The PDK used here is IHP SG13G2 with a modified .lib file: the timing, capacitance and power values were changed, while the .lef, .gds and wire RC files are unchanged. All results below are for the modified .lib, and differ from what the original PDK gives.

==> config.mk <==
export PLATFORM = ihp-sg13g2
export DESIGN_NAME = tlul_simple_master_flat
export DESIGN_NICKNAME = d
export VERILOG_FILES = /design/src/rtl/tlul_pkg.sv /design/src/rtl/tlul_simple_master_if.sv /design/src/rtl/tlul_timeout_ctr.sv /design/src/rtl/tlul_simple_master.sv /design/src/flat_wrapper.sv
export SDC_FILE = /design/constraint.sdc
export NUM_CORES = 1
export LEC_CHECK = 0
export BUFFER_PORTS_ARGS = -buffer_cell sg13g2_buf_2
export CAP_MARGIN = 20
export CORE_MARGIN = 22
export CORE_UTILIZATION = 35
export CTS_CLUSTER_DIAMETER = 50
export DETAILED_ROUTE_END_ITERATION = 8
export LIB_FILES = /design/modified/sg13g2_stdcell_typ_1p20V_25C.lib
export MAX_ROUTING_LAYER = Metal4
export SLEW_MARGIN = 20
export SYNTH_ARGS = -nofsm -noshare
export SYNTH_HDL_FRONTEND = slang
export SYNTH_SLANG_ARGS = --single-unit
==> constraint.sdc <==
create_clock -name tlm_clock_i -period 1.71 [get_ports tlm_clock_i]
set_clock_uncertainty 0.15 [all_clocks]
set_input_delay 0.2565 -clock tlm_clock_i [delete_from_list [all_inputs] [get_ports tlm_clock_i]]
set_output_delay 0.2565 -clock tlm_clock_i [all_outputs]
set_load 0.01 [all_outputs]
==> src/rtl/tlul_pkg.sv <==
// Shared TL-UL opcodes, sizes and master FSM state for tlul_simple_master.
package tlul_pkg;

  localparam int unsigned TL_DW = 32;
  localparam int unsigned TL_MW = 4;

  localparam logic [2:0] TL_PUT_FULL    = 3'd0;
  localparam logic [2:0] TL_PUT_PARTIAL = 3'd1;
  localparam logic [2:0] TL_GET         = 3'd4;

  localparam logic [2:0] TL_ACK         = 3'd0;
  localparam logic [2:0] TL_ACK_DATA    = 3'd1;

  // Every request is a single 32-bit word: log2(4 bytes).
  localparam logic [3:0] TL_SIZE_WORD   = 4'd2;

  typedef enum logic [1:0] {
    ST_IDLE   = 2'd0,
    ST_A_SEND = 2'd1,
    ST_D_WAIT = 2'd2,
    ST_RESP   = 2'd3
  } master_state_e;

endpackage

==> src/rtl/tlul_simple_master_if.sv <==
// TL-UL A/D channel bundle between an initiator (master) and a responder (slave).
interface tlul_simple_master_if #(
  parameter int unsigned TL_RS = 4,
  parameter int unsigned AW    = 32
) ();

  logic [2:0]       tlm_a_opcode;
  logic [2:0]       tlm_a_param;
  logic [3:0]       tlm_a_size;
  logic [TL_RS-1:0] tlm_a_source;
  logic [AW-1:0]    tlm_a_address;
  logic [3:0]       tlm_a_mask;
  logic [31:0]      tlm_a_data;
  logic             tlm_a_corrupt;
  logic             tlm_a_valid;
  logic             tlm_a_ready;

  logic [2:0]       tlm_d_opcode;
  logic [1:0]       tlm_d_param;
  logic [3:0]       tlm_d_size;
  logic [TL_RS-1:0] tlm_d_source;
  logic             tlm_d_denied;
  logic [31:0]      tlm_d_data;
  logic             tlm_d_corrupt;
  logic             tlm_d_valid;
  logic             tlm_d_ready;

  modport master (
    output tlm_a_opcode, tlm_a_param, tlm_a_size, tlm_a_source, tlm_a_address,
           tlm_a_mask, tlm_a_data, tlm_a_corrupt, tlm_a_valid, tlm_d_ready,
    input  tlm_a_ready, tlm_d_opcode, tlm_d_param, tlm_d_size, tlm_d_source,
           tlm_d_denied, tlm_d_data, tlm_d_corrupt, tlm_d_valid
  );

  modport slave (
    input  tlm_a_opcode, tlm_a_param, tlm_a_size, tlm_a_source, tlm_a_address,
           tlm_a_mask, tlm_a_data, tlm_a_corrupt, tlm_a_valid, tlm_d_ready,
    output tlm_a_ready, tlm_d_opcode, tlm_d_param, tlm_d_size, tlm_d_source,
           tlm_d_denied, tlm_d_data, tlm_d_corrupt, tlm_d_valid
  );

endinterface

==> src/rtl/tlul_timeout_ctr.sv <==
// D-channel wait counter: cleared by load, counts while enabled, flags LIMIT-1.
module tlul_timeout_ctr #(
  parameter int unsigned LIMIT = 1024
) (
  input  logic clk,
  input  logic rst,
  input  logic load,
  input  logic enable,
  output logic expire_c
);

  localparam int unsigned CW = $clog2(LIMIT);

  logic [CW-1:0] cnt_q;

  always_ff @(posedge clk) begin
    if (rst) begin
      cnt_q <= '0;
    end else if (load) begin
      cnt_q <= '0;
    end else if (enable) begin
      cnt_q <= cnt_q + CW'(1);
    end
  end

  assign expire_c = enable && (cnt_q == CW'(LIMIT - 1));

endmodule

==> src/rtl/tlul_simple_master.sv <==
// Single-outstanding TL-UL initiator bridging a cmd/rsp handshake to the A/D channels.
// Optional D-wait timeout compiled in with TLUL_MASTER_TIMEOUT_EN.
module tlul_simple_master
  import tlul_pkg::*;
#(
  parameter int unsigned TL_RS          = 4,
  parameter int unsigned AW             = 32,
  parameter int unsigned SOURCE_ID      = 0,
  parameter int unsigned TIMEOUT_CYCLES = 1024
) (
  input  logic                 tlm_clock_i,
  input  logic                 tlm_reset_i,
  input  logic                 cmd_valid_i,
  output logic                 cmd_ready_o,
  input  logic                 cmd_write_i,
  input  logic [AW-1:0]        cmd_addr_i,
  input  logic [TL_DW-1:0]     cmd_wdata_i,
  input  logic [TL_MW-1:0]     cmd_be_i,
  output logic                 rsp_valid_o,
  input  logic                 rsp_ready_i,
  output logic [TL_DW-1:0]     rsp_rdata_o,
  output logic                 rsp_err_o,
  tlul_simple_master_if.master tl
);

  master_state_e    state_q, state_d;
  logic             cmd_ready_q, a_valid_q, d_ready_q, rsp_valid_q;
  logic [2:0]       a_opcode_q, a_opcode_d;
  logic [3:0]       a_size_q, a_size_d;
  logic [TL_RS-1:0] a_source_q, a_source_d;
  logic [AW-1:0]    a_address_q, a_address_d;
  logic [TL_MW-1:0] a_mask_q, a_mask_d;
  logic [TL_DW-1:0] a_data_q, a_data_d;
  logic             is_write_q, is_write_d;
  logic [TL_DW-1:0] rsp_rdata_q, rsp_rdata_d;
  logic             rsp_err_q, rsp_err_d;
  logic             d_match, d_err, to_expire;
  logic             unused_bits;

  assign d_match = tl.tlm_d_valid && d_ready_q && (tl.tlm_d_source == TL_RS'(SOURCE_ID));
  assign d_err   = tl.tlm_d_denied || tl.tlm_d_corrupt ||
                   (is_write_q ? (tl.tlm_d_opcode != TL_ACK) : (tl.tlm_d_opcode != TL_ACK_DATA));

`ifdef TLUL_MASTER_TIMEOUT_EN
  logic a_fire;
  assign a_fire = (state_q == ST_A_SEND) && tl.tlm_a_ready;

  tlul_timeout_ctr #(
    .LIMIT (TIMEOUT_CYCLES)
  ) u_timeout (
    .clk      (tlm_clock_i),
    .rst      (tlm_reset_i),
    .load     (a_fire),
    .enable   (state_q == ST_D_WAIT),
    .expire_c (to_expire)
  );
`else
  localparam int unsigned unused_timeout_cycles = TIMEOUT_CYCLES;
  assign to_expire = 1'b0;
`endif

  // State, request and response registers; handshake outputs are flopped from next state.
  always_ff @(posedge tlm_clock_i) begin
    if (tlm_reset_i) begin
      state_q     <= ST_IDLE;
      cmd_ready_q <= 1'b1;
      a_valid_q   <= 1'b0;
      d_ready_q   <= 1'b1;
      rsp_valid_q <= 1'b0;
      a_opcode_q  <= '0;
      a_size_q    <= '0;
      a_source_q  <= '0;
      a_address_q <= '0;
      a_mask_q    <= '0;
      a_data_q    <= '0;
      is_write_q  <= 1'b0;
      rsp_rdata_q <= '0;
      rsp_err_q   <= 1'b0;
    end else begin
      state_q     <= state_d;
      cmd_ready_q <= (state_d == ST_IDLE);
      a_valid_q   <= (state_d == ST_A_SEND);
      d_ready_q   <= (state_d != ST_RESP);
      rsp_valid_q <= (state_d == ST_RESP);
      a_opcode_q  <= a_opcode_d;
      a_size_q    <= a_size_d;
      a_source_q  <= a_source_d;
      a_address_q <= a_address_d;
      a_mask_q    <= a_mask_d;
      a_data_q    <= a_data_d;
      is_write_q  <= is_write_d;
      rsp_rdata_q <= rsp_rdata_d;
      rsp_err_q   <= rsp_err_d;
    end
  end

  // Next-state and register-update logic; D beats outside D_WAIT are simply accepted and dropped.
  always_comb begin
    state_d     = state_q;
    a_opcode_d  = a_opcode_q;
    a_size_d    = a_size_q;
    a_source_d  = a_source_q;
    a_address_d = a_address_q;
    a_mask_d    = a_mask_q;
    a_data_d    = a_data_q;
    is_write_d  = is_write_q;
    rsp_rdata_d = rsp_rdata_q;
    rsp_err_d   = rsp_err_q;
    case (state_q)
      ST_IDLE: begin
        if (cmd_valid_i) begin
          is_write_d = cmd_write_i;
          if (cmd_write_i && (cmd_be_i == '0)) begin
            rsp_rdata_d = '0;
            rsp_err_d   = 1'b0;
            state_d     = ST_RESP;
          end else begin
            a_opcode_d  = !cmd_write_i ? TL_GET :
                          ((cmd_be_i == 4'hF) ? TL_PUT_FULL : TL_PUT_PARTIAL);
            a_size_d    = TL_SIZE_WORD;
            a_source_d  = TL_RS'(SOURCE_ID);
            a_address_d = {cmd_addr_i[AW-1:2], 2'b00};
            a_mask_d    = cmd_write_i ? cmd_be_i : 4'hF;
            a_data_d    = cmd_write_i ? cmd_wdata_i : '0;
            state_d     = ST_A_SEND;
          end
        end
      end
      ST_A_SEND: begin
        if (tl.tlm_a_ready) state_d = ST_D_WAIT;
      end
      ST_D_WAIT: begin
        if (d_match) begin
          rsp_err_d   = d_err;
          rsp_rdata_d = (d_err || is_write_q) ? '0 : tl.tlm_d_data;
          state_d     = ST_RESP;
        end else if (to_expire) begin
          rsp_err_d   = 1'b1;
          rsp_rdata_d = '0;
          state_d     = ST_RESP;
        end
      end
      ST_RESP: begin
        if (rsp_ready_i) state_d = ST_IDLE;
      end
      default: state_d = ST_IDLE;
    endcase
  end

  assign cmd_ready_o      = cmd_ready_q;
  assign rsp_valid_o      = rsp_valid_q;
  assign rsp_rdata_o      = rsp_rdata_q;
  assign rsp_err_o        = rsp_err_q;

  assign tl.tlm_a_opcode  = a_opcode_q;
  assign tl.tlm_a_param   = 3'd0;
  assign tl.tlm_a_size    = a_size_q;
  assign tl.tlm_a_source  = a_source_q;
  assign tl.tlm_a_address = a_address_q;
  assign tl.tlm_a_mask    = a_mask_q;
  assign tl.tlm_a_data    = a_data_q;
  assign tl.tlm_a_corrupt = 1'b0;
  assign tl.tlm_a_valid   = a_valid_q;
  assign tl.tlm_d_ready   = d_ready_q;

  assign unused_bits = ^{tl.tlm_d_param, tl.tlm_d_size, cmd_addr_i[1:0]};

endmodule

==> src/flat_wrapper.sv <==
// flat-port wrapper written by rule: the top's interface ports become plain ports
module tlul_simple_master_flat import tlul_pkg::*;
#(
  parameter int unsigned TL_RS          = 4,
  parameter int unsigned AW             = 32,
  parameter int unsigned SOURCE_ID      = 0,
  parameter int unsigned TIMEOUT_CYCLES = 1024
)
  (tlm_clock_i, tlm_reset_i, cmd_valid_i, cmd_ready_o, cmd_write_i, cmd_addr_i, cmd_wdata_i, cmd_be_i, rsp_valid_o, rsp_ready_i, rsp_rdata_o, rsp_err_o, tl_tlm_a_opcode, tl_tlm_a_param, tl_tlm_a_size, tl_tlm_a_source, tl_tlm_a_address, tl_tlm_a_mask, tl_tlm_a_data, tl_tlm_a_corrupt, tl_tlm_a_valid, tl_tlm_d_ready, tl_tlm_a_ready, tl_tlm_d_opcode, tl_tlm_d_param, tl_tlm_d_size, tl_tlm_d_source, tl_tlm_d_denied, tl_tlm_d_data, tl_tlm_d_corrupt, tl_tlm_d_valid);
  tlul_simple_master_if #(.TL_RS(TL_RS), .AW(AW)) tl_i ();
  input  logic tlm_clock_i;
  input  logic tlm_reset_i;
  input  logic cmd_valid_i;
  output logic cmd_ready_o;
  input  logic cmd_write_i;
  input  logic [AW-1:0] cmd_addr_i;
  input  logic [TL_DW-1:0] cmd_wdata_i;
  input  logic [TL_MW-1:0] cmd_be_i;
  output logic rsp_valid_o;
  input  logic rsp_ready_i;
  output logic [TL_DW-1:0] rsp_rdata_o;
  output logic rsp_err_o;
  output wire logic [$bits(tl_i.tlm_a_opcode)-1:0] tl_tlm_a_opcode;
  output wire logic [$bits(tl_i.tlm_a_param)-1:0] tl_tlm_a_param;
  output wire logic [$bits(tl_i.tlm_a_size)-1:0] tl_tlm_a_size;
  output wire logic [$bits(tl_i.tlm_a_source)-1:0] tl_tlm_a_source;
  output wire logic [$bits(tl_i.tlm_a_address)-1:0] tl_tlm_a_address;
  output wire logic [$bits(tl_i.tlm_a_mask)-1:0] tl_tlm_a_mask;
  output wire logic [$bits(tl_i.tlm_a_data)-1:0] tl_tlm_a_data;
  output wire logic [$bits(tl_i.tlm_a_corrupt)-1:0] tl_tlm_a_corrupt;
  output wire logic [$bits(tl_i.tlm_a_valid)-1:0] tl_tlm_a_valid;
  output wire logic [$bits(tl_i.tlm_d_ready)-1:0] tl_tlm_d_ready;
  input wire logic [$bits(tl_i.tlm_a_ready)-1:0] tl_tlm_a_ready;
  input wire logic [$bits(tl_i.tlm_d_opcode)-1:0] tl_tlm_d_opcode;
  input wire logic [$bits(tl_i.tlm_d_param)-1:0] tl_tlm_d_param;
  input wire logic [$bits(tl_i.tlm_d_size)-1:0] tl_tlm_d_size;
  input wire logic [$bits(tl_i.tlm_d_source)-1:0] tl_tlm_d_source;
  input wire logic [$bits(tl_i.tlm_d_denied)-1:0] tl_tlm_d_denied;
  input wire logic [$bits(tl_i.tlm_d_data)-1:0] tl_tlm_d_data;
  input wire logic [$bits(tl_i.tlm_d_corrupt)-1:0] tl_tlm_d_corrupt;
  input wire logic [$bits(tl_i.tlm_d_valid)-1:0] tl_tlm_d_valid;
  assign tl_tlm_a_opcode = tl_i.tlm_a_opcode;
  assign tl_tlm_a_param = tl_i.tlm_a_param;
  assign tl_tlm_a_size = tl_i.tlm_a_size;
  assign tl_tlm_a_source = tl_i.tlm_a_source;
  assign tl_tlm_a_address = tl_i.tlm_a_address;
  assign tl_tlm_a_mask = tl_i.tlm_a_mask;
  assign tl_tlm_a_data = tl_i.tlm_a_data;
  assign tl_tlm_a_corrupt = tl_i.tlm_a_corrupt;
  assign tl_tlm_a_valid = tl_i.tlm_a_valid;
  assign tl_tlm_d_ready = tl_i.tlm_d_ready;
  assign tl_i.tlm_a_ready = tl_tlm_a_ready;
  assign tl_i.tlm_d_opcode = tl_tlm_d_opcode;
  assign tl_i.tlm_d_param = tl_tlm_d_param;
  assign tl_i.tlm_d_size = tl_tlm_d_size;
  assign tl_i.tlm_d_source = tl_tlm_d_source;
  assign tl_i.tlm_d_denied = tl_tlm_d_denied;
  assign tl_i.tlm_d_data = tl_tlm_d_data;
  assign tl_i.tlm_d_corrupt = tl_tlm_d_corrupt;
  assign tl_i.tlm_d_valid = tl_tlm_d_valid;
  tlul_simple_master #(.TL_RS(TL_RS), .AW(AW), .SOURCE_ID(SOURCE_ID), .TIMEOUT_CYCLES(TIMEOUT_CYCLES)) u_core (.tlm_clock_i(tlm_clock_i), .tlm_reset_i(tlm_reset_i), .cmd_valid_i(cmd_valid_i), .cmd_ready_o(cmd_ready_o), .cmd_write_i(cmd_write_i), .cmd_addr_i(cmd_addr_i), .cmd_wdata_i(cmd_wdata_i), .cmd_be_i(cmd_be_i), .rsp_valid_o(rsp_valid_o), .rsp_ready_i(rsp_ready_i), .rsp_rdata_o(rsp_rdata_o), .rsp_err_o(rsp_err_o), .tl(tl_i));
endmodule
==> ihp-sg13g2_excerpts/config.mk <==
# Some lines of ihp-sg13g2/config.mk
# The design's config.mk overrides what is set with ?=.
export DONT_USE_CELLS += \
sg13g2_lgcp_1 \
sg13g2_sighold \
sg13g2_slgcp_1 \
sg13g2_dfrbp_2
export IO_PLACER_V ?= Metal2
export IO_PLACER_H ?= Metal3
export CORE_MARGIN ?= 17.5
export PLACE_DENSITY ?= 0.65
export MIN_ROUTING_LAYER    ?= Metal2
export MAX_ROUTING_LAYER    ?= Metal5
==> ihp-sg13g2_excerpts/tech.lef <==
# Some lines of ihp-sg13g2/lef/sg13g2_tech.lef
LAYER Metal2
  TYPE ROUTING ;
  DIRECTION VERTICAL ;
  PITCH 0.48 ;
  WIDTH 0.20 ;
END Metal2
LAYER Metal3
  TYPE ROUTING ;
  DIRECTION HORIZONTAL ;
  PITCH 0.42 ;
  WIDTH 0.20 ;
END Metal3
LAYER Metal4
  TYPE ROUTING ;
  DIRECTION VERTICAL ;
  PITCH 0.48 ;
  WIDTH 0.20 ;
END Metal4
LAYER Metal5
  TYPE ROUTING ;
  DIRECTION HORIZONTAL ;
  PITCH 0.42 ;
  WIDTH 0.20 ;
END Metal5
# Some lines of ihp-sg13g2/lef/sg13g2_stdcell.lef
SITE CoreSite
  CLASS CORE ;
  SIZE 0.48 BY 3.78 ;
END CoreSite
==> ihp-sg13g2_excerpts/setRC.tcl <==
# Some lines of ihp-sg13g2/setRC.tcl
# Resistance in kohm and capacitance in pF, per um of wire. Final timing uses extracted values instead.
set_layer_rc -layer Metal2 -resistance 2.53519E-03 -capacitance 1.69121E-04
set_layer_rc -layer Metal3 -resistance 1.54329E-03 -capacitance 1.82832E-04
set_layer_rc -layer Metal4 -resistance 6.31424E-04 -capacitance 1.66454E-04
set_layer_rc -layer Metal5 -resistance 6.84051E-04 -capacitance 8.57431E-05
set_wire_rc -signal -resistance 2.07259E-03 -capacitance 1.73072E-04
set_wire_rc -clock -resistance 2.48603E-03 -capacitance 1.44812E-04
==> ihp-sg13g2_excerpts/modified/cells.lib <==
/* modified .lib (not the original values) */
/* Excerpt of the modified library that the flow read. It holds, for a selection of cell families,
   the type with the most total area after synthesis of the first run. It also covers part of the
   worst setup path after synthesis of the first run. Some of that path's arcs have their delay
   table, with only the index points near the path's slews and loads. Where several tables fit an
   arc's edges, the slowest sets its delay; tables that set no delay on this path are left out.
   Further tables are examples, with their first few index points only. Other cells, attributes and
   tables are omitted. */
/* /design/modified/sg13g2_stdcell_typ_1p20V_25C.lib (modified) */
library (sg13g2_stdcell_typ_1p20V_25C) {
  delay_model : table_lookup;
  capacitive_load_unit (1,pf);
  leakage_power_unit : "1pW";
  time_unit : "1ns";
  voltage_unit : "1V";
  nom_voltage : 1.2;
  power_lut_template (POWER_7x7ds1) {
    variable_1 : input_transition_time;
    variable_2 : total_output_net_capacitance;
  }
  lu_table_template (TIMING_DELAY_7x7ds1) {
    variable_1 : input_net_transition;
    variable_2 : total_output_net_capacitance;
  }
  power_lut_template (passive_POWER_7x1ds1) {
    variable_1 : input_transition_time;
  }
  cell (sg13g2_a21oi_1) {
    area : 9.072;
    cell_leakage_power : 62.9624;
    pin (Y) {
      direction : "output";
      function : "!((A1*A2)+B1)";
      max_capacitance : 0.3;
      internal_power () {
        related_pin : "B1";
        rise_power (POWER_7x7ds1) {
          index_1 ("0.0186, 0.0966, 0.174");
          index_2 ("0.001, 0.0234");
          values ( \
            "0.00189611, 0.00227442", \
            "0.00184585, 0.00206401", \
            "0.00197606, 0.00199928" \
          );
        }
      }
    }
    pin (A1) {
      direction : "input";
      capacitance : 0.00274267;
      rise_capacitance : 0.00271719;
      fall_capacitance : 0.00276815;
    }
    pin (A2) {
      direction : "input";
      capacitance : 0.00277504;
      rise_capacitance : 0.0028172;
      fall_capacitance : 0.00273288;
    }
    pin (B1) {
      direction : "input";
      capacitance : 0.00261924;
      rise_capacitance : 0.00268341;
      fall_capacitance : 0.00255509;
    }
  }
  cell (sg13g2_a22oi_1) {
    area : 10.8486;
    pin (Y) {
      direction : "output";
      function : "!((A1*A2)+(B1*B2))";
      max_capacitance : 0.3;
      timing () {
        related_pin : "B2";
        timing_sense : negative_unate;
        timing_type : combinational;
        when : "(A1 * !A2)";
        cell_rise (TIMING_DELAY_7x7ds1) {
          index_1 ("0.0186, 0.0966");
          index_2 ("0.001, 0.0234");
          values ( \
            "0.0830906, 0.308196", \
            "0.130421, 0.36831" \
          );
        }
      }
    }
    pin (A1) {
      direction : "input";
      capacitance : 0.00282429;
      rise_capacitance : 0.00280332;
      fall_capacitance : 0.00284525;
    }
    pin (A2) {
      direction : "input";
      capacitance : 0.00281708;
      rise_capacitance : 0.00286382;
      fall_capacitance : 0.00277034;
    }
    pin (B1) {
      direction : "input";
      capacitance : 0.00276446;
      rise_capacitance : 0.0028893;
      fall_capacitance : 0.00263964;
    }
    pin (B2) {
      direction : "input";
      capacitance : 0.002744;
      rise_capacitance : 0.0028017;
      fall_capacitance : 0.00268632;
    }
  }
  cell (sg13g2_and2_1) {
    area : 9.072;
    cell_leakage_power : 67.4289;
    pin (X) {
      direction : "output";
      function : "(A*B)";
      max_capacitance : 0.3;
      timing () {
        related_pin : "A";
        timing_sense : positive_unate;
        timing_type : combinational;
        cell_rise (TIMING_DELAY_7x7ds1) {
          index_1 ("0.0186, 0.0966, 0.174");
          index_2 ("0.001, 0.0234, 0.039");
          values ( \
            "0.114695, 0.233692, 0.309298", \
            "0.170383, 0.291064, 0.366539", \
            "0.206927, 0.329037, 0.404903" \
          );
        }
      }
    }
    pin (A) {
      direction : "input";
      capacitance : 0.00287309;
      rise_capacitance : 0.00287514;
      fall_capacitance : 0.00287104;
    }
    pin (B) {
      direction : "input";
      capacitance : 0.00286582;
      rise_capacitance : 0.00292613;
      fall_capacitance : 0.0028055;
    }
  }
  cell (sg13g2_buf_1) {
    area : 7.2576;
    cell_leakage_power : 63.9839;
    pin (X) {
      direction : "output";
      function : "A";
      max_capacitance : 0.3;
    }
    pin (A) {
      direction : "input";
      capacitance : 0.0026029;
      rise_capacitance : 0.00263664;
      fall_capacitance : 0.00256916;
    }
  }
  cell (sg13g2_buf_2) {
    area : 9.072;
    pin (X) {
      direction : "output";
      function : "A";
      max_capacitance : 0.6;
      timing () {
        related_pin : "A";
        timing_sense : positive_unate;
        timing_type : combinational;
        cell_rise (TIMING_DELAY_7x7ds1) {
          index_1 ("0.0966, 0.174, 0.3294");
          index_2 ("0.001, 0.0468");
          values ( \
            "0.109405, 0.192726", \
            "0.137748, 0.222802", \
            "0.178767, 0.268769" \
          );
        }
      }
    }
    pin (A) {
      direction : "input";
      capacitance : 0.00301215;
      rise_capacitance : 0.00306245;
      fall_capacitance : 0.00296185;
    }
  }
  cell (sg13g2_buf_8) {
    area : 23.5872;
    pin (X) {
      direction : "output";
      function : "A";
      max_capacitance : 2.4;
      timing () {
        related_pin : "A";
        timing_sense : positive_unate;
        timing_type : combinational;
        cell_rise (TIMING_DELAY_7x7ds1) {
          index_1 ("0.0966, 0.174, 0.3294");
          index_2 ("0.001, 0.1872, 0.312");
          values ( \
            "0.109604, 0.196203, 0.247353", \
            "0.138383, 0.22728, 0.27832", \
            "0.179997, 0.274116, 0.324743" \
          );
        }
      }
    }
    pin (A) {
      direction : "input";
      capacitance : 0.00985065;
      rise_capacitance : 0.0100152;
      fall_capacitance : 0.00968613;
    }
  }
  cell (sg13g2_dfrbpq_1) {
    area : 48.9888;
    cell_leakage_power : 387.992;
    pin (Q) {
      direction : "output";
      function : "IQ";
      max_capacitance : 0.3;
      timing () {
        related_pin : "CLK";
        timing_sense : non_unate;
        timing_type : rising_edge;
        cell_rise (TIMING_DELAY_7x7ds1) {
          index_1 ("0.0186, 0.0966");
          index_2 ("0.001, 0.0234, 0.039");
          values ( \
            "0.289177, 0.409879, 0.490013", \
            "0.358684, 0.480449, 0.560798" \
          );
        }
      }
    }
    pin (CLK) {
      direction : "input";
      capacitance : 0.00229883;
      rise_capacitance : 0.00246456;
      fall_capacitance : 0.00210549;
      internal_power () {
        rise_power (passive_POWER_7x1ds1) {
          index_1 ("0.0186, 0.0966, 0.174");
          values ( \
            "0.00706995, 0.00682272, 0.00683962" \
          );
        }
      }
    }
    pin (D) {
      direction : "input";
      capacitance : 0.00117828;
      rise_capacitance : 0.00116991;
      fall_capacitance : 0.00118667;
    }
    pin (RESET_B) {
      direction : "input";
      capacitance : 0.00422193;
      rise_capacitance : 0.00423017;
      fall_capacitance : 0.00421506;
    }
    ff (IQ,IQN) {
      clear : "RESET_B'";
      clocked_on : "CLK";
      next_state : "D";
    }
  }
  cell (sg13g2_inv_1) {
    area : 5.4432;
    cell_leakage_power : 61.7431;
    pin (Y) {
      direction : "output";
      function : "!(A)";
      max_capacitance : 0.3;
      timing () {
        related_pin : "A";
        timing_sense : negative_unate;
        timing_type : combinational;
        cell_rise (TIMING_DELAY_7x7ds1) {
          index_1 ("0.0186, 0.0966");
          index_2 ("0.001, 0.0234, 0.039");
          values ( \
            "0.0281736, 0.116309, 0.175548", \
            "0.0545718, 0.174509, 0.236109" \
          );
        }
      }
    }
    pin (A) {
      direction : "input";
      capacitance : 0.00283878;
      rise_capacitance : 0.00289001;
      fall_capacitance : 0.00278755;
    }
  }
  cell (sg13g2_mux2_1) {
    area : 18.144;
    cell_leakage_power : 273.436;
    pin (X) {
      direction : "output";
      function : "(!S*A0)+(S*A1)";
      max_capacitance : 0.3;
      timing () {
        related_pin : "S";
        timing_sense : negative_unate;
        timing_type : combinational;
        when : "(A0 * !A1)";
        cell_fall (TIMING_DELAY_7x7ds1) {
          index_1 ("0.0186, 0.0966, 0.174");
          index_2 ("0.001, 0.0234, 0.039");
          values ( \
            "0.149696, 0.221059, 0.260076", \
            "0.185751, 0.257037, 0.296186", \
            "0.208727, 0.279885, 0.319195" \
          );
        }
      }
    }
    pin (A0) {
      direction : "input";
      capacitance : 0.00239127;
      rise_capacitance : 0.00242779;
      fall_capacitance : 0.00235475;
    }
    pin (A1) {
      direction : "input";
      capacitance : 0.00248076;
      rise_capacitance : 0.00251713;
      fall_capacitance : 0.0024444;
    }
    pin (S) {
      direction : "input";
      capacitance : 0.00434327;
      rise_capacitance : 0.00438307;
      fall_capacitance : 0.00430347;
    }
  }
  cell (sg13g2_nand2b_1) {
    area : 9.072;
    pin (Y) {
      direction : "output";
      function : "!(!A_N*B)";
      max_capacitance : 0.3;
      timing () {
        related_pin : "B";
        timing_sense : negative_unate;
        timing_type : combinational;
        cell_fall (TIMING_DELAY_7x7ds1) {
          index_1 ("0.0966, 0.174");
          index_2 ("0.001, 0.0234");
          values ( \
            "0.0734029, 0.201559", \
            "0.0905111, 0.238597" \
          );
        }
      }
    }
    pin (A_N) {
      direction : "input";
      capacitance : 0.00186101;
      rise_capacitance : 0.00188584;
      fall_capacitance : 0.00183618;
    }
    pin (B) {
      direction : "input";
      capacitance : 0.00251106;
      rise_capacitance : 0.00260928;
      fall_capacitance : 0.00241284;
    }
  }
  cell (sg13g2_nand4_1) {
    area : 10.8864;
    cell_leakage_power : 48.5331;
    pin (Y) {
      direction : "output";
      function : "!(A*B*C*D)";
      max_capacitance : 0.3;
    }
    pin (A) {
      direction : "input";
      capacitance : 0.00238295;
      rise_capacitance : 0.00240905;
      fall_capacitance : 0.00235685;
    }
    pin (B) {
      direction : "input";
      capacitance : 0.00249858;
      rise_capacitance : 0.00257879;
      fall_capacitance : 0.00241836;
    }
    pin (C) {
      direction : "input";
      capacitance : 0.00251413;
      rise_capacitance : 0.00260489;
      fall_capacitance : 0.00242337;
    }
    pin (D) {
      direction : "input";
      capacitance : 0.00248945;
      rise_capacitance : 0.00259065;
      fall_capacitance : 0.00238826;
    }
  }
  cell (sg13g2_nor2b_1) {
    area : 9.072;
    cell_leakage_power : 91.1806;
    pin (Y) {
      direction : "output";
      function : "!(A+!B_N)";
      max_capacitance : 0.3;
      timing () {
        related_pin : "A";
        timing_sense : negative_unate;
        timing_type : combinational;
        cell_rise (TIMING_DELAY_7x7ds1) {
          index_1 ("0.0186, 0.0966");
          index_2 ("0.001, 0.0234");
          values ( \
            "0.038501, 0.183216", \
            "0.063497, 0.221662" \
          );
        }
      }
    }
    pin (A) {
      direction : "input";
      capacitance : 0.00286501;
      rise_capacitance : 0.00293743;
      fall_capacitance : 0.00279259;
    }
    pin (B_N) {
      direction : "input";
      capacitance : 0.00222061;
      rise_capacitance : 0.00225021;
      fall_capacitance : 0.00219103;
    }
  }
  cell (sg13g2_o21ai_1) {
    area : 9.072;
    cell_leakage_power : 87.3816;
    pin (Y) {
      direction : "output";
      function : "!((A1+A2)*B1)";
      max_capacitance : 0.3;
      timing () {
        related_pin : "A1";
        timing_sense : negative_unate;
        timing_type : combinational;
        cell_rise (TIMING_DELAY_7x7ds1) {
          index_1 ("0.0186, 0.0966");
          index_2 ("0.001, 0.0234, 0.039");
          values ( \
            "0.123657, 0.41371, 0.61232", \
            "0.176394, 0.473659, 0.672793" \
          );
        }
      }
      internal_power () {
        related_pin : "B1";
        rise_power (POWER_7x7ds1) {
          index_1 ("0.0186, 0.0966");
          index_2 ("0.001, 0.0234");
          values ( \
            "0.00108747, 0.00141724", \
            "0.000988987, 0.00126568" \
          );
        }
      }
    }
    pin (A1) {
      direction : "input";
      capacitance : 0.00289953;
      rise_capacitance : 0.00297919;
      fall_capacitance : 0.00281987;
    }
    pin (A2) {
      direction : "input";
      capacitance : 0.00287292;
      rise_capacitance : 0.00303368;
      fall_capacitance : 0.00271215;
    }
    pin (B1) {
      direction : "input";
      capacitance : 0.00276028;
      rise_capacitance : 0.00283767;
      fall_capacitance : 0.00268289;
    }
  }
  cell (sg13g2_or4_1) {
    area : 14.5152;
    cell_leakage_power : 81.9119;
    pin (X) {
      direction : "output";
      function : "(A+B+C+D)";
      max_capacitance : 0.3;
      timing () {
        related_pin : "C";
        timing_sense : positive_unate;
        timing_type : combinational;
        cell_fall (TIMING_DELAY_7x7ds1) {
          index_1 ("0.0186, 0.0966, 0.174");
          index_2 ("0.001, 0.0234");
          values ( \
            "0.241045, 0.366672", \
            "0.278204, 0.404757", \
            "0.309185, 0.436976" \
          );
        }
      }
    }
    pin (A) {
      direction : "input";
      capacitance : 0.00253609;
      rise_capacitance : 0.002549;
      fall_capacitance : 0.00252319;
    }
    pin (B) {
      direction : "input";
      capacitance : 0.00244721;
      rise_capacitance : 0.00248161;
      fall_capacitance : 0.00241282;
    }
    pin (C) {
      direction : "input";
      capacitance : 0.0024151;
      rise_capacitance : 0.00246506;
      fall_capacitance : 0.00236515;
    }
    pin (D) {
      direction : "input";
      capacitance : 0.00233464;
      rise_capacitance : 0.00243684;
      fall_capacitance : 0.00223245;
    }
  }
  cell (sg13g2_tiehi) {
    area : 7.2576;
    cell_leakage_power : 42.9689;
    pin (L_HI) {
      direction : "output";
      function : "1";
    }
  }
  cell (sg13g2_xnor2_1) {
    area : 14.5152;
    cell_leakage_power : 126.599;
    pin (Y) {
      direction : "output";
      function : "!(A^B)";
      max_capacitance : 0.3;
      timing () {
        related_pin : "A";
        timing_sense : non_unate;
        timing_type : combinational;
        cell_rise (TIMING_DELAY_7x7ds1) {
          index_1 ("0.0186, 0.0966");
          index_2 ("0.001, 0.0234");
          values ( \
            "0.0636434, 0.218106", \
            "0.0958672, 0.255742" \
          );
        }
      }
    }
    pin (A) {
      direction : "input";
      capacitance : 0.00522826;
      rise_capacitance : 0.00525913;
      fall_capacitance : 0.0051974;
    }
    pin (B) {
      direction : "input";
      capacitance : 0.00473213;
      rise_capacitance : 0.00475194;
      fall_capacitance : 0.00471232;
    }
  }
}
Results with the modified .lib:
Yosys cells after proc, flatten, opt, wreduce, memory -nomap -nowiden
Cells that the tools add are included.
Widths: inputs -> output; s select.
{"block": "word_totals", "out_inout_bits": 120, "ff_bits": 110}
{"block": "op_classes", "eq_ne": 11, "n_reduce_logical": 15, "n_mux": 20, "bitwise": 1}
{"operator": "$mux 32", "n": 5}
{"operator": "$pmux 32 s2", "n": 1}
{"operator": "$mux 2", "n": 5}
{"operator": "$logic_not 4->1", "n": 2}
{"operator": "$pmux 2 s4", "n": 1}
{"operator": "$eq 2x2->1 const B", "n": 3}
{"operator": "$mux 1", "n": 5}
{"operator": "$eq 2x1->1 const B", "n": 2}
{"operator": "$eq 4x4->1 const B", "n": 1}
{"operator": "$logic_not 2->1", "n": 2}
{"operator": "$mux 4", "n": 1}
{"operator": "$ne 2x1->1 const B", "n": 2}
{"operator": "$ne 2x2->1 const B", "n": 2}
{"operator": "$reduce_and 4->1", "n": 1}
{"operator": "$logic_and 1x1->1", "n": 3}
{"operator": "$logic_or 1x1->1", "n": 3}
{"operator": "$mux 3", "n": 1}
{"operator": "$ne 3x1->1 const B", "n": 1}
{"operator": "$reduce_and 3->1", "n": 1}
{"operator": "$reduce_bool 3->1", "n": 1}
{"operator": "$pmux 1 s2", "n": 1}
{"operator": "$reduce_and 2->1", "n": 1}
{"operator": "$reduce_bool 2->1", "n": 1}
{"operator": "$not 1->1", "n": 1}

Logic depth before layout (Yosys ltp)
Gate-level depths: netlist of the first run.
{"block": "logic_depth", "ltp_word": 7, "ltp_mapped": 8, "ltp_nobuf": 4}

Worst setup path after synthesis of the first run
No wires, ideal clock.
{"block": "synth_path", "path_type": "register to register", "start": "register u_core.state_q[1]", "end": "register u_core.rsp_rdata_q[10], in the netlist u_core.rsp_rdata_o[10]", "path_slack_ps": -117, "synth_period_minus_slack_ps": 1827, "setup_time_ps": 226, "t_arrival_ps": 1451, "required_time_ps": 1334, "stages_incl_launch_ff": 7, "path_cell_list": "dfrbpq_1 -> nand2b_1 -> or4_1 -> a22oi_1 -> buf_2 -> buf_8 -> mux2_1"}
{"block": "synth_via", "elab_chain_cells": 3, "word_cells_on_any_way": 8, "cone_classes": "eq/ne: 4; mux: 1; reduce/logical: 3"}
{"item": "start, declared", "line_no": "tlul_simple_master.sv:26", "source": "master_state_e state_q, state_d;"}
{"item": "start signal, assigned", "line_no": "tlul_simple_master.sv:80", "source": "state_q <= state_d;"}
{"item": "$eq 2x2->1 / $logic_not 2->1 (equally long branches)", "line_no": "tlul_simple_master.sv:109", "source": "case (state_q)"}
{"item": "$ne 2x1->1 (no line), or another cell as far along"}
{"item": "$reduce_and 4->1 (no line)"}
{"item": "end signal, assigned", "line_no": "tlul_simple_master.sv:92", "source": "rsp_rdata_q <= rsp_rdata_d;"}
{"item": "end, declared", "line_no": "tlul_simple_master.sv:35", "source": "logic [TL_DW-1:0] rsp_rdata_q, rsp_rdata_d;"}
Parallel ways exist; a longest one is shown, timed or not.
A chain may end at the register's enable or synchronous reset.

Worst setup path after layout of the first run
{"block": "layout_path", "start": "register u_core.state_q[0]", "end": "register u_core.rsp_rdata_q[21], in the netlist u_core.rsp_rdata_o[21]"}
Same word-level chain as after synthesis.

Cells and area after synthesis of the first run, for the excerpt's cell types
{"cell_type": "dfrbpq_1", "n": 109, "area_um2": 5339.8}
{"cell_type": "a21oi_1", "n": 71, "area_um2": 644.1}
{"cell_type": "o21ai_1", "n": 69, "area_um2": 626.0}
{"cell_type": "mux2_1", "n": 33, "area_um2": 598.8}
{"cell_type": "nand4_1", "n": 34, "area_um2": 370.1}
{"cell_type": "buf_1", "n": 50, "area_um2": 362.9}
{"cell_type": "and2_1", "n": 34, "area_um2": 308.4}
{"cell_type": "nor2b_1", "n": 33, "area_um2": 299.4}
{"cell_type": "buf_8", "n": 7, "area_um2": 165.1}
{"cell_type": "buf_2", "n": 11, "area_um2": 99.8}
{"cell_type": "nand2b_1", "n": 6, "area_um2": 54.4}
{"cell_type": "or4_1", "n": 3, "area_um2": 43.5}
{"cell_type": "xnor2_1", "n": 1, "area_um2": 14.5}
{"cell_type": "inv_1", "n": 2, "area_um2": 10.9}
{"cell_type": "a22oi_1", "n": 1, "area_um2": 10.8}
{"cell_type": "tiehi", "n": 1, "area_um2": 7.3}
{"cell_type": "other types (11)", "n": 59, "area_um2": 557.0}
{"cell_type": "total", "n": 524, "area_um2": 9512.9}

Worst setup path after synthesis of the first run, arc by arc
No wires, ideal clock.
{"block": "synth_path_start", "path_type": "register to register", "launch_clk_at_ns": 0.0000}
{"cell_type": "dfrbpq_1", "arc": "CLK -> Q", "edge_in_out": "rise -> rise", "input_transition_ns": 0.0000, "fanout": 6, "load_pF": 0.0151, "cell_delay_ns": 0.3486}
{"cell_type": "nand2b_1", "arc": "B -> Y", "edge_in_out": "rise -> fall", "input_transition_ns": 0.1320, "fanout": 3, "load_pF": 0.0110, "cell_delay_ns": 0.1423}
{"cell_type": "or4_1", "arc": "C -> X", "edge_in_out": "fall -> fall", "input_transition_ns": 0.1040, "fanout": 3, "load_pF": 0.0079, "cell_delay_ns": 0.3201}
{"cell_type": "a22oi_1", "arc": "B2 -> Y", "edge_in_out": "fall -> rise", "input_transition_ns": 0.0839, "fanout": 1, "load_pF": 0.0031, "cell_delay_ns": 0.1444}
{"cell_type": "buf_2", "arc": "A -> X", "edge_in_out": "rise -> rise", "input_transition_ns": 0.1220, "fanout": 6, "load_pF": 0.0432, "cell_delay_ns": 0.1960}
{"cell_type": "buf_8", "arc": "A -> X", "edge_in_out": "rise -> rise", "input_transition_ns": 0.1149, "fanout": 10, "load_pF": 0.0438, "cell_delay_ns": 0.1364}
{"cell_type": "mux2_1", "arc": "S -> X", "edge_in_out": "rise -> fall", "input_transition_ns": 0.0457, "fanout": 1, "load_pF": 0.0012, "cell_delay_ns": 0.1628}
{"block": "synth_path_end", "t_arrival_ns": 1.4506, "required_time_ns": 1.3336, "path_slack_ns": -0.1170}

Results with the modified .lib:
==> impl_metrics.tcl, run 1 <==
set metrics [dict create \
    syn2layout_area_growth_pct 52.2 \
    viasPerCell 5.09 \
    yosysWarnings 1 \
    placed_area_mm2 0.0129 \
    wl_per_cell_um 26.0 \
    grt_max_degree 17 \
    die-area_mm2 0.0436 \
    min_period_ns 1.83 \
    max_freq_ghz 0.546 \
    drive_gt1_share_pct 30.9 \
    synth_simple_gate_area_share_pct 16.8 \
    gp_congestion 0.762 \
    drt_pre_antenna_iters 4 \
    crit_chain "nand2b_1 > or4_1 > a22oi_1 > buf_4 > buf_4 > mux2_1" \
    status "finished with violations" \
    hold_class "in2reg" \
    drv_slew 0 \
    path_clk_slew_ns 0.04 \
    yosysSeqAreaShare_pct 56.1 \
    r2r_start "u_core.state_q[0]" \
    synth.distinct_cells 27 \
    nets 1085 \
    cts_tree "built" \
    drtIter0Drc 159 \
    drtAntennaViolNets 0 \
    synth_comb_area_leader "simple AND/OR/NAND/NOR gates" \
    endpoint "u_core.rsp_rdata_o[21]" \
    core_mm2 0.0268 \
    path_max_fanout 6 \
    cpPeakStageDelay_ns 0.35 \
    slew_headroom_pct 90.0 \
    syn_avg_cell_area_um2 18.2 \
    cp-startpoint "u_core.state_q[0]" \
    postLayoutCellArea_mm2 0.0145 \
    critPathRequiredTime_ns 1.72 \
    crit_path_end_kind "flop" \
    rows 43 \
    path_delay_family "simple AND/OR/NAND/NOR gates" \
    worst_pin_slew_ns 0.251 \
    final-setup-viol-count 67 \
    htreeDepth 4 \
    violations "fanout limit, setup timing" \
    drv_fanout 1 \
    wirelength_mm 25.4 \
    dpl.hpwl_mm 20.3 \
    grt_first_pass_wirelength_mm 37.8 \
    ff2ff_setup_slack_ns -0.12 \
    maxCapViolCount 0 \
    clockBufferDepth 2 \
    netlist_area_mm2 0.00951 \
    antenna_found_initial 0 \
    cp_common_cell "buf_4" \
    synth_seq_cells 109 \
    worst-path-buf-inv 2 \
    rsz0062_at_grt "yes" \
    die_x_um 209 \
    worst_setup_path_start_kind "flop" \
    fill_cells 1500 \
    dp_cells 904 \
    p_per_area_mw_per_mm2 321 \
    vias 4965 \
    cts_sinks 109 \
    finalCritPeriodShare_pct 107 \
    syn_inst 524 \
    num_antenna_cells 0 \
    final_cells 976 \
    cellLeakagePower_nw 625 \
    hold_viol_final 0 \
    p_total_mw 4.65 \
    drc 0 \
    nWellTaps 0 \
    reg2regPathDepth 6 \
    slowest_stage "dfrbpq_2" \
    worst_slack_ns -0.121 \
    synth.area.mux_share_pct 6.29 \
    synth_compound_area_share_pct 13.5 \
    grt_overflow 0 \
    clock_latency_ns 0.38 \
    io_buffers 219 \
    start_util_pct 35.5 \
    grt.total_usage_pct 10.6 \
    cts_buffers 17 \
    peakVddDrop_mv 14.6 \
    timing.hold.ws_ns 0.0189 \
    ioPinCount 242 \
    path_class "reg2reg" \
    synthXorXnorAreaFrac_pct 0.153 \
    ctsRootBufferMaster "buf_8" \
    grt_pass1_vias 5385 \
    worst_r2r_endpoint "u_core.rsp_rdata_o[21]" \
    die_y_um 209 \
    critical_path_depth 6 \
    worstPathArrival_ns 1.84 \
]
## registers in the layout (all words and copies together) (netlist names)
signal and count:
u_core.cmd_ready_o 1, u_core.is_write_q 1, u_core.rsp_err_o 1, u_core.rsp_rdata_o 32
u_core.rsp_valid_o 1, u_core.state_q 2, u_core.tl.tlm_a_address 30, u_core.tl.tlm_a_data 32
u_core.tl.tlm_a_mask 4, u_core.tl.tlm_a_opcode 2, u_core.tl.tlm_a_size 1, u_core.tl.tlm_a_valid 1
u_core.tl.tlm_d_ready 1
## per-layer routing
metal / vias up / GRT usage [%] / routed length (um)
Metal5: - / - / 0
Metal3: 48 / 13.2 / 12600
Metal1: 2694 / - / -
Metal2: 2223 / 17.7 / 12700
Metal4: 0 / 0 / 191
## per-stage QoR
stage          setup TNS, ns  setup WS, ns  utilization [%]
2_1_floorplan          -2.19       -0.0731                -
3_3_place_gp          -16.86        -0.278             48.2
3_5_place_dp          -19.17        -0.312             48.2
4_1_cts                -5.09        -0.137             53.9
5_1_grt               -13.60        -0.218             54.1
6_report               -4.13        -0.121             54.1
## cells by family (layout without fill, tap and decap cells)
family | count (synthesis) | in the layout
AO/OA/AOI/OAI | 141 | 141
XOR/XNOR | 1 | 1
buffers and inverters | 72 | 403
flip-flops | 109 | 109
multiplexers | 33 | 33
other | 2 | 123
AND/OR/NAND/NOR | 166 | 166
## report_power, final
| part | switching (mW) | internal, mW | total, mW |
|---|---|---|---|
| clock network | 0.743 | 1.01 | 1.76 |
| registers | 0.0341 | 2.29 | 2.32 |
| logic | 0.317 | 0.249 | 0.566 |
| total | 1.09 | 3.55 | 4.65 |
## cell usage after synthesis (all sizes together)
cell type / n / area (um2)
mux2: 33 / 599
and2: 34 / 308
nor2: 4 / 29.0
or2: 1 / 9.07
a21oi: 71 / 644
nand4: 34 / 370
and3: 2 / 25.4
nand2b: 7 / 68.9
tiehi: 1 / 7.26
nor4: 4 / 54.4
nand3: 34 / 308
inv: 2 / 10.9
o21ai: 69 / 626
or4: 3 / 43.5
xnor2: 1 / 14.5
nor3: 4 / 36.3
nand2: 6 / 43.5
nor2b: 33 / 299
buf: 70 / 657
dfrbpq: 109 / 5340
tielo: 1 / 7.26
a22oi: 1 / 10.8
## cells in the final DEF (no fill, tap or decap), types with 14 or more instances in the layout
cell type,count
buf_2,242
tiehi,109
dfrbpq_1,107
buf_1,75
o21ai_1,69
a21oi_1,63
dlygate4sd3_1,38
nand4_1,34
nand3_1,34
nor2b_1,33
and2_1,33
mux2_1,33
buf_8,19
buf_16,16
tielo,14
## how the worst min path moves through the flow
stage | startpoint | end | slack, ns | depth (start not counted)
6_report | cmd_wdata_i[15] | u_core.tl.tlm_a_data[15] | 0.02 | 3
5_1_grt | cmd_addr_i[16] | u_core.tl.tlm_a_address[16] | 0.003 | 3
4_1_cts | cmd_wdata_i[0] | u_core.tl.tlm_a_data[0] | 0.0007 | 3
3_5_place_dp | u_core.tl.tlm_a_size[1] | u_core.tl.tlm_a_size[1] | 0.36 | 2
3_3_place_gp | u_core.tl.tlm_a_size[1] | u_core.tl.tlm_a_size[1] | 0.36 | 2
2_1_floorplan | cmd_addr_i[10] | u_core.tl.tlm_a_address[10] | 0.30 | 2
## worst min-delay path, stage by stage
cell and delay [ns]:
buf_2 0.07, nand4_1 0.05, a21oi_1 0.09
## timing repair
item	in CTS	in global routing
hold endpoints to repair	37	1
setup endpoints to repair	92	105
hold buffers	37	1
setup buffers	2	1
pin swaps	23	17
resized for setup	14	6
## area by class of cell
class,instances,area [um2],share of cell area [%]
Multi-Input combinational cell,341,3540,24.4
Sequential cell,109,5340,36.9
Inverter,2,10.9,0.0752
Tie cell,123,893,6.16
Clock buffer,32,858,5.93
Timing Repair Buffer,369,3840,26.5
(Power assumes the default switching activity.)
==> run 2: changes to the inputs <==
==> constraint.sdc (replaced) <==
create_clock -name tlm_clock_i -period 1.71 [get_ports tlm_clock_i]
set_clock_uncertainty 0.15 [all_clocks]
set_input_delay 0.2565 -clock tlm_clock_i [delete_from_list [all_inputs] [get_ports tlm_clock_i]]
set_output_delay 0.2565 -clock tlm_clock_i [all_outputs]
set_load 0.05 [all_outputs]
Results with the modified .lib:
==> impl_metrics.tcl, run 2 (same netlist as run 1, synthesis figures left out) <==
set metrics [dict create \
    max_freq_ghz 0.537 \
    drtIter0Drc 192 \
    drtAntennaViolNets 0 \
    worstHoldStart "cmd_wdata_i[16]" \
    whs_path_depth 3 \
    drv_fanout 1 \
    htreeDepth 4 \
    p_per_area_mw_per_mm2 326 \
    ioPinCount 242 \
    drv_slew 0 \
    clockBufferDepth 2 \
    reg2regPathDepth 6 \
    wl_per_cell_um 26.2 \
    die_y_um 209 \
    antenna_found_initial 0 \
    core_mm2 0.0268 \
    grt_max_degree 17 \
    vias 5071 \
    hold_class "in2reg" \
    timing.hold.ws_ns 0.0174 \
    nets 1104 \
    maxCapViolCount 0 \
    drive_gt1_share_pct 30.9 \
    final_cell_mix "241 x buf_2, 109 x tiehi, 107 x dfrbpq_1" \
    cts_buffers 17 \
    viasPerCell 5.10 \
    worstPathArrival_ns 1.88 \
    syn2layout_area_growth_pct 55.8 \
    cts_tree "built" \
    status "finished with violations" \
    nWellTaps 0 \
    start_util_pct 35.5 \
    num_antenna_cells 0 \
    grt_overflow 0 \
    drc 0 \
    io_buffers 219 \
    ctsRootBufferMaster "buf_8" \
    dpl.hpwl_mm 20.5 \
    worst_setup_path_start_kind "flop" \
    grt_pass1_vias 5494 \
    cellLeakagePower_nw 618 \
    rows 43 \
    grt.total_usage_pct 10.8 \
    gp_congestion 0.761 \
    wirelength_mm 26.1 \
    final-setup-viol-count 101 \
    layout_commonest_cell "buf_2" \
    hold_end "u_core.tl.tlm_a_data[16]" \
    path_max_fanout 7 \
    die_x_um 209 \
    worst_pin_slew_ns 0.328 \
    clock_latency_ns 0.38 \
    cts_sinks 109 \
    path_clk_slew_ns 0.04 \
    peakVddDrop_mv 4.70 \
    min_period_ns 1.86 \
    setup-tns-final_ns -9.36 \
    worst_r2r_endpoint "u_core.rsp_rdata_o[12]" \
    die-area_mm2 0.0436 \
    path_class "reg2reg" \
    hold_viol_final 0 \
    final_core_util_pct 55.4 \
    worst_slack_ns -0.153 \
    crit_path_end_kind "flop" \
    r2r_start "u_core.state_q[1]" \
    drt_pre_antenna_iters 4 \
    ff2ff_setup_slack_ns -0.15 \
    violations "fanout limit, setup timing" \
    critPathRequiredTime_ns 1.72 \
    grt_first_pass_wirelength_mm 39.0 \
    rsz0062_at_grt "yes" \
    slew_headroom_pct 86.9 \
    finalCritPeriodShare_pct 109 \
]
-- run 2: changes by cell type in the layout (fill, tap and decap cells not counted), sizes merged --
| cell | change |
|---|---|
| dlygate4sd3 | +14 |
| buf | +5 |
-- run 2: worst max-delay path, cell delays in order, from the launching register on --
cell	delay (ns)
dfrbpq_2	0.35
nand2b_1	0.10
or4_1	0.32
a22oi_1	0.18
buf_4	0.24
buf_8	0.13
mux2_1	0.17
-- run 2: cell type report --
type / instances / area [um2]
multi-input combinational: 341 / 3540
clock buffer: 32 / 858
fill: 1441 / 11900
timing repair buffer: 388 / 4180
inverter: 2 / 10.9
sequential: 109 / 5340
tie: 123 / 893
-- run 2: per-stage QoR --
| stage | instances | cell area, um2 | power, mW | setup slack [ns] |
|---|---|---|---|---|
| CTS | 992 | 14700 | 4.87 | -0.176 |
| floorplan | 645 | 10400 | 2.75 | -0.134 |
| detailed placement | 908 | 13000 | 3.02 | -0.335 |
| global route | 995 | 14800 | 5.05 | -0.259 |
| finish | 995 | 14800 | 4.84 | -0.153 |
| global placement | 907 | 13000 | 3.01 | -0.238 |
-- run 2: routing by layer --
layer	GRT usage, %	wire, um	up-vias	share of wire (%)
Metal3	13.7	12800	56	49
Metal4	0	303	0	1.2
Metal1	-	-	2729	-
Metal2	18.0	13000	2286	50
Metal5	-	0	-	0
-- run 2: what timing repair did --
item,in CTS,in global routing
endpoints found under the hold margin,49,3
hold buffers,49,3
pin swaps,50,11
cloned,0,0
setup buffers,3,0
gates resized for setup,16,9
endpoints found under the setup margin,107,108
-- run 2: how the worst max path moves through the flow --
| stage | startpoint | end | slack (ns) | depth (start not counted) |
|---|---|---|---|---|
| after floorplan | u_core.tl.tlm_d_ready | u_core.rsp_rdata_o[10] | -0.13 | 6 |
| final | u_core.state_q[1] | u_core.rsp_rdata_o[12] | -0.15 | 6 |
| after global routing | u_core.state_q[0] | u_core.rsp_rdata_o[16] | -0.26 | 6 |
| after CTS | u_core.state_q[1] | u_core.rsp_rdata_o[12] | -0.18 | 6 |
| after detailed placement | cmd_be_i[1] | u_core.tl.tlm_a_data[5] | -0.33 | 10 |
| after global placement | cmd_be_i[1] | u_core.tl.tlm_a_data[18] | -0.24 | 8 |
-- run 2: power breakdown --
| part | internal [mW] | switching [mW] | total, mW |
|---|---|---|---|
| Combinational | 0.264 | 0.485 | 0.750 |
| Sequential | 2.29 | 0.0360 | 2.32 |
| Clock | 1.02 | 0.750 | 1.77 |
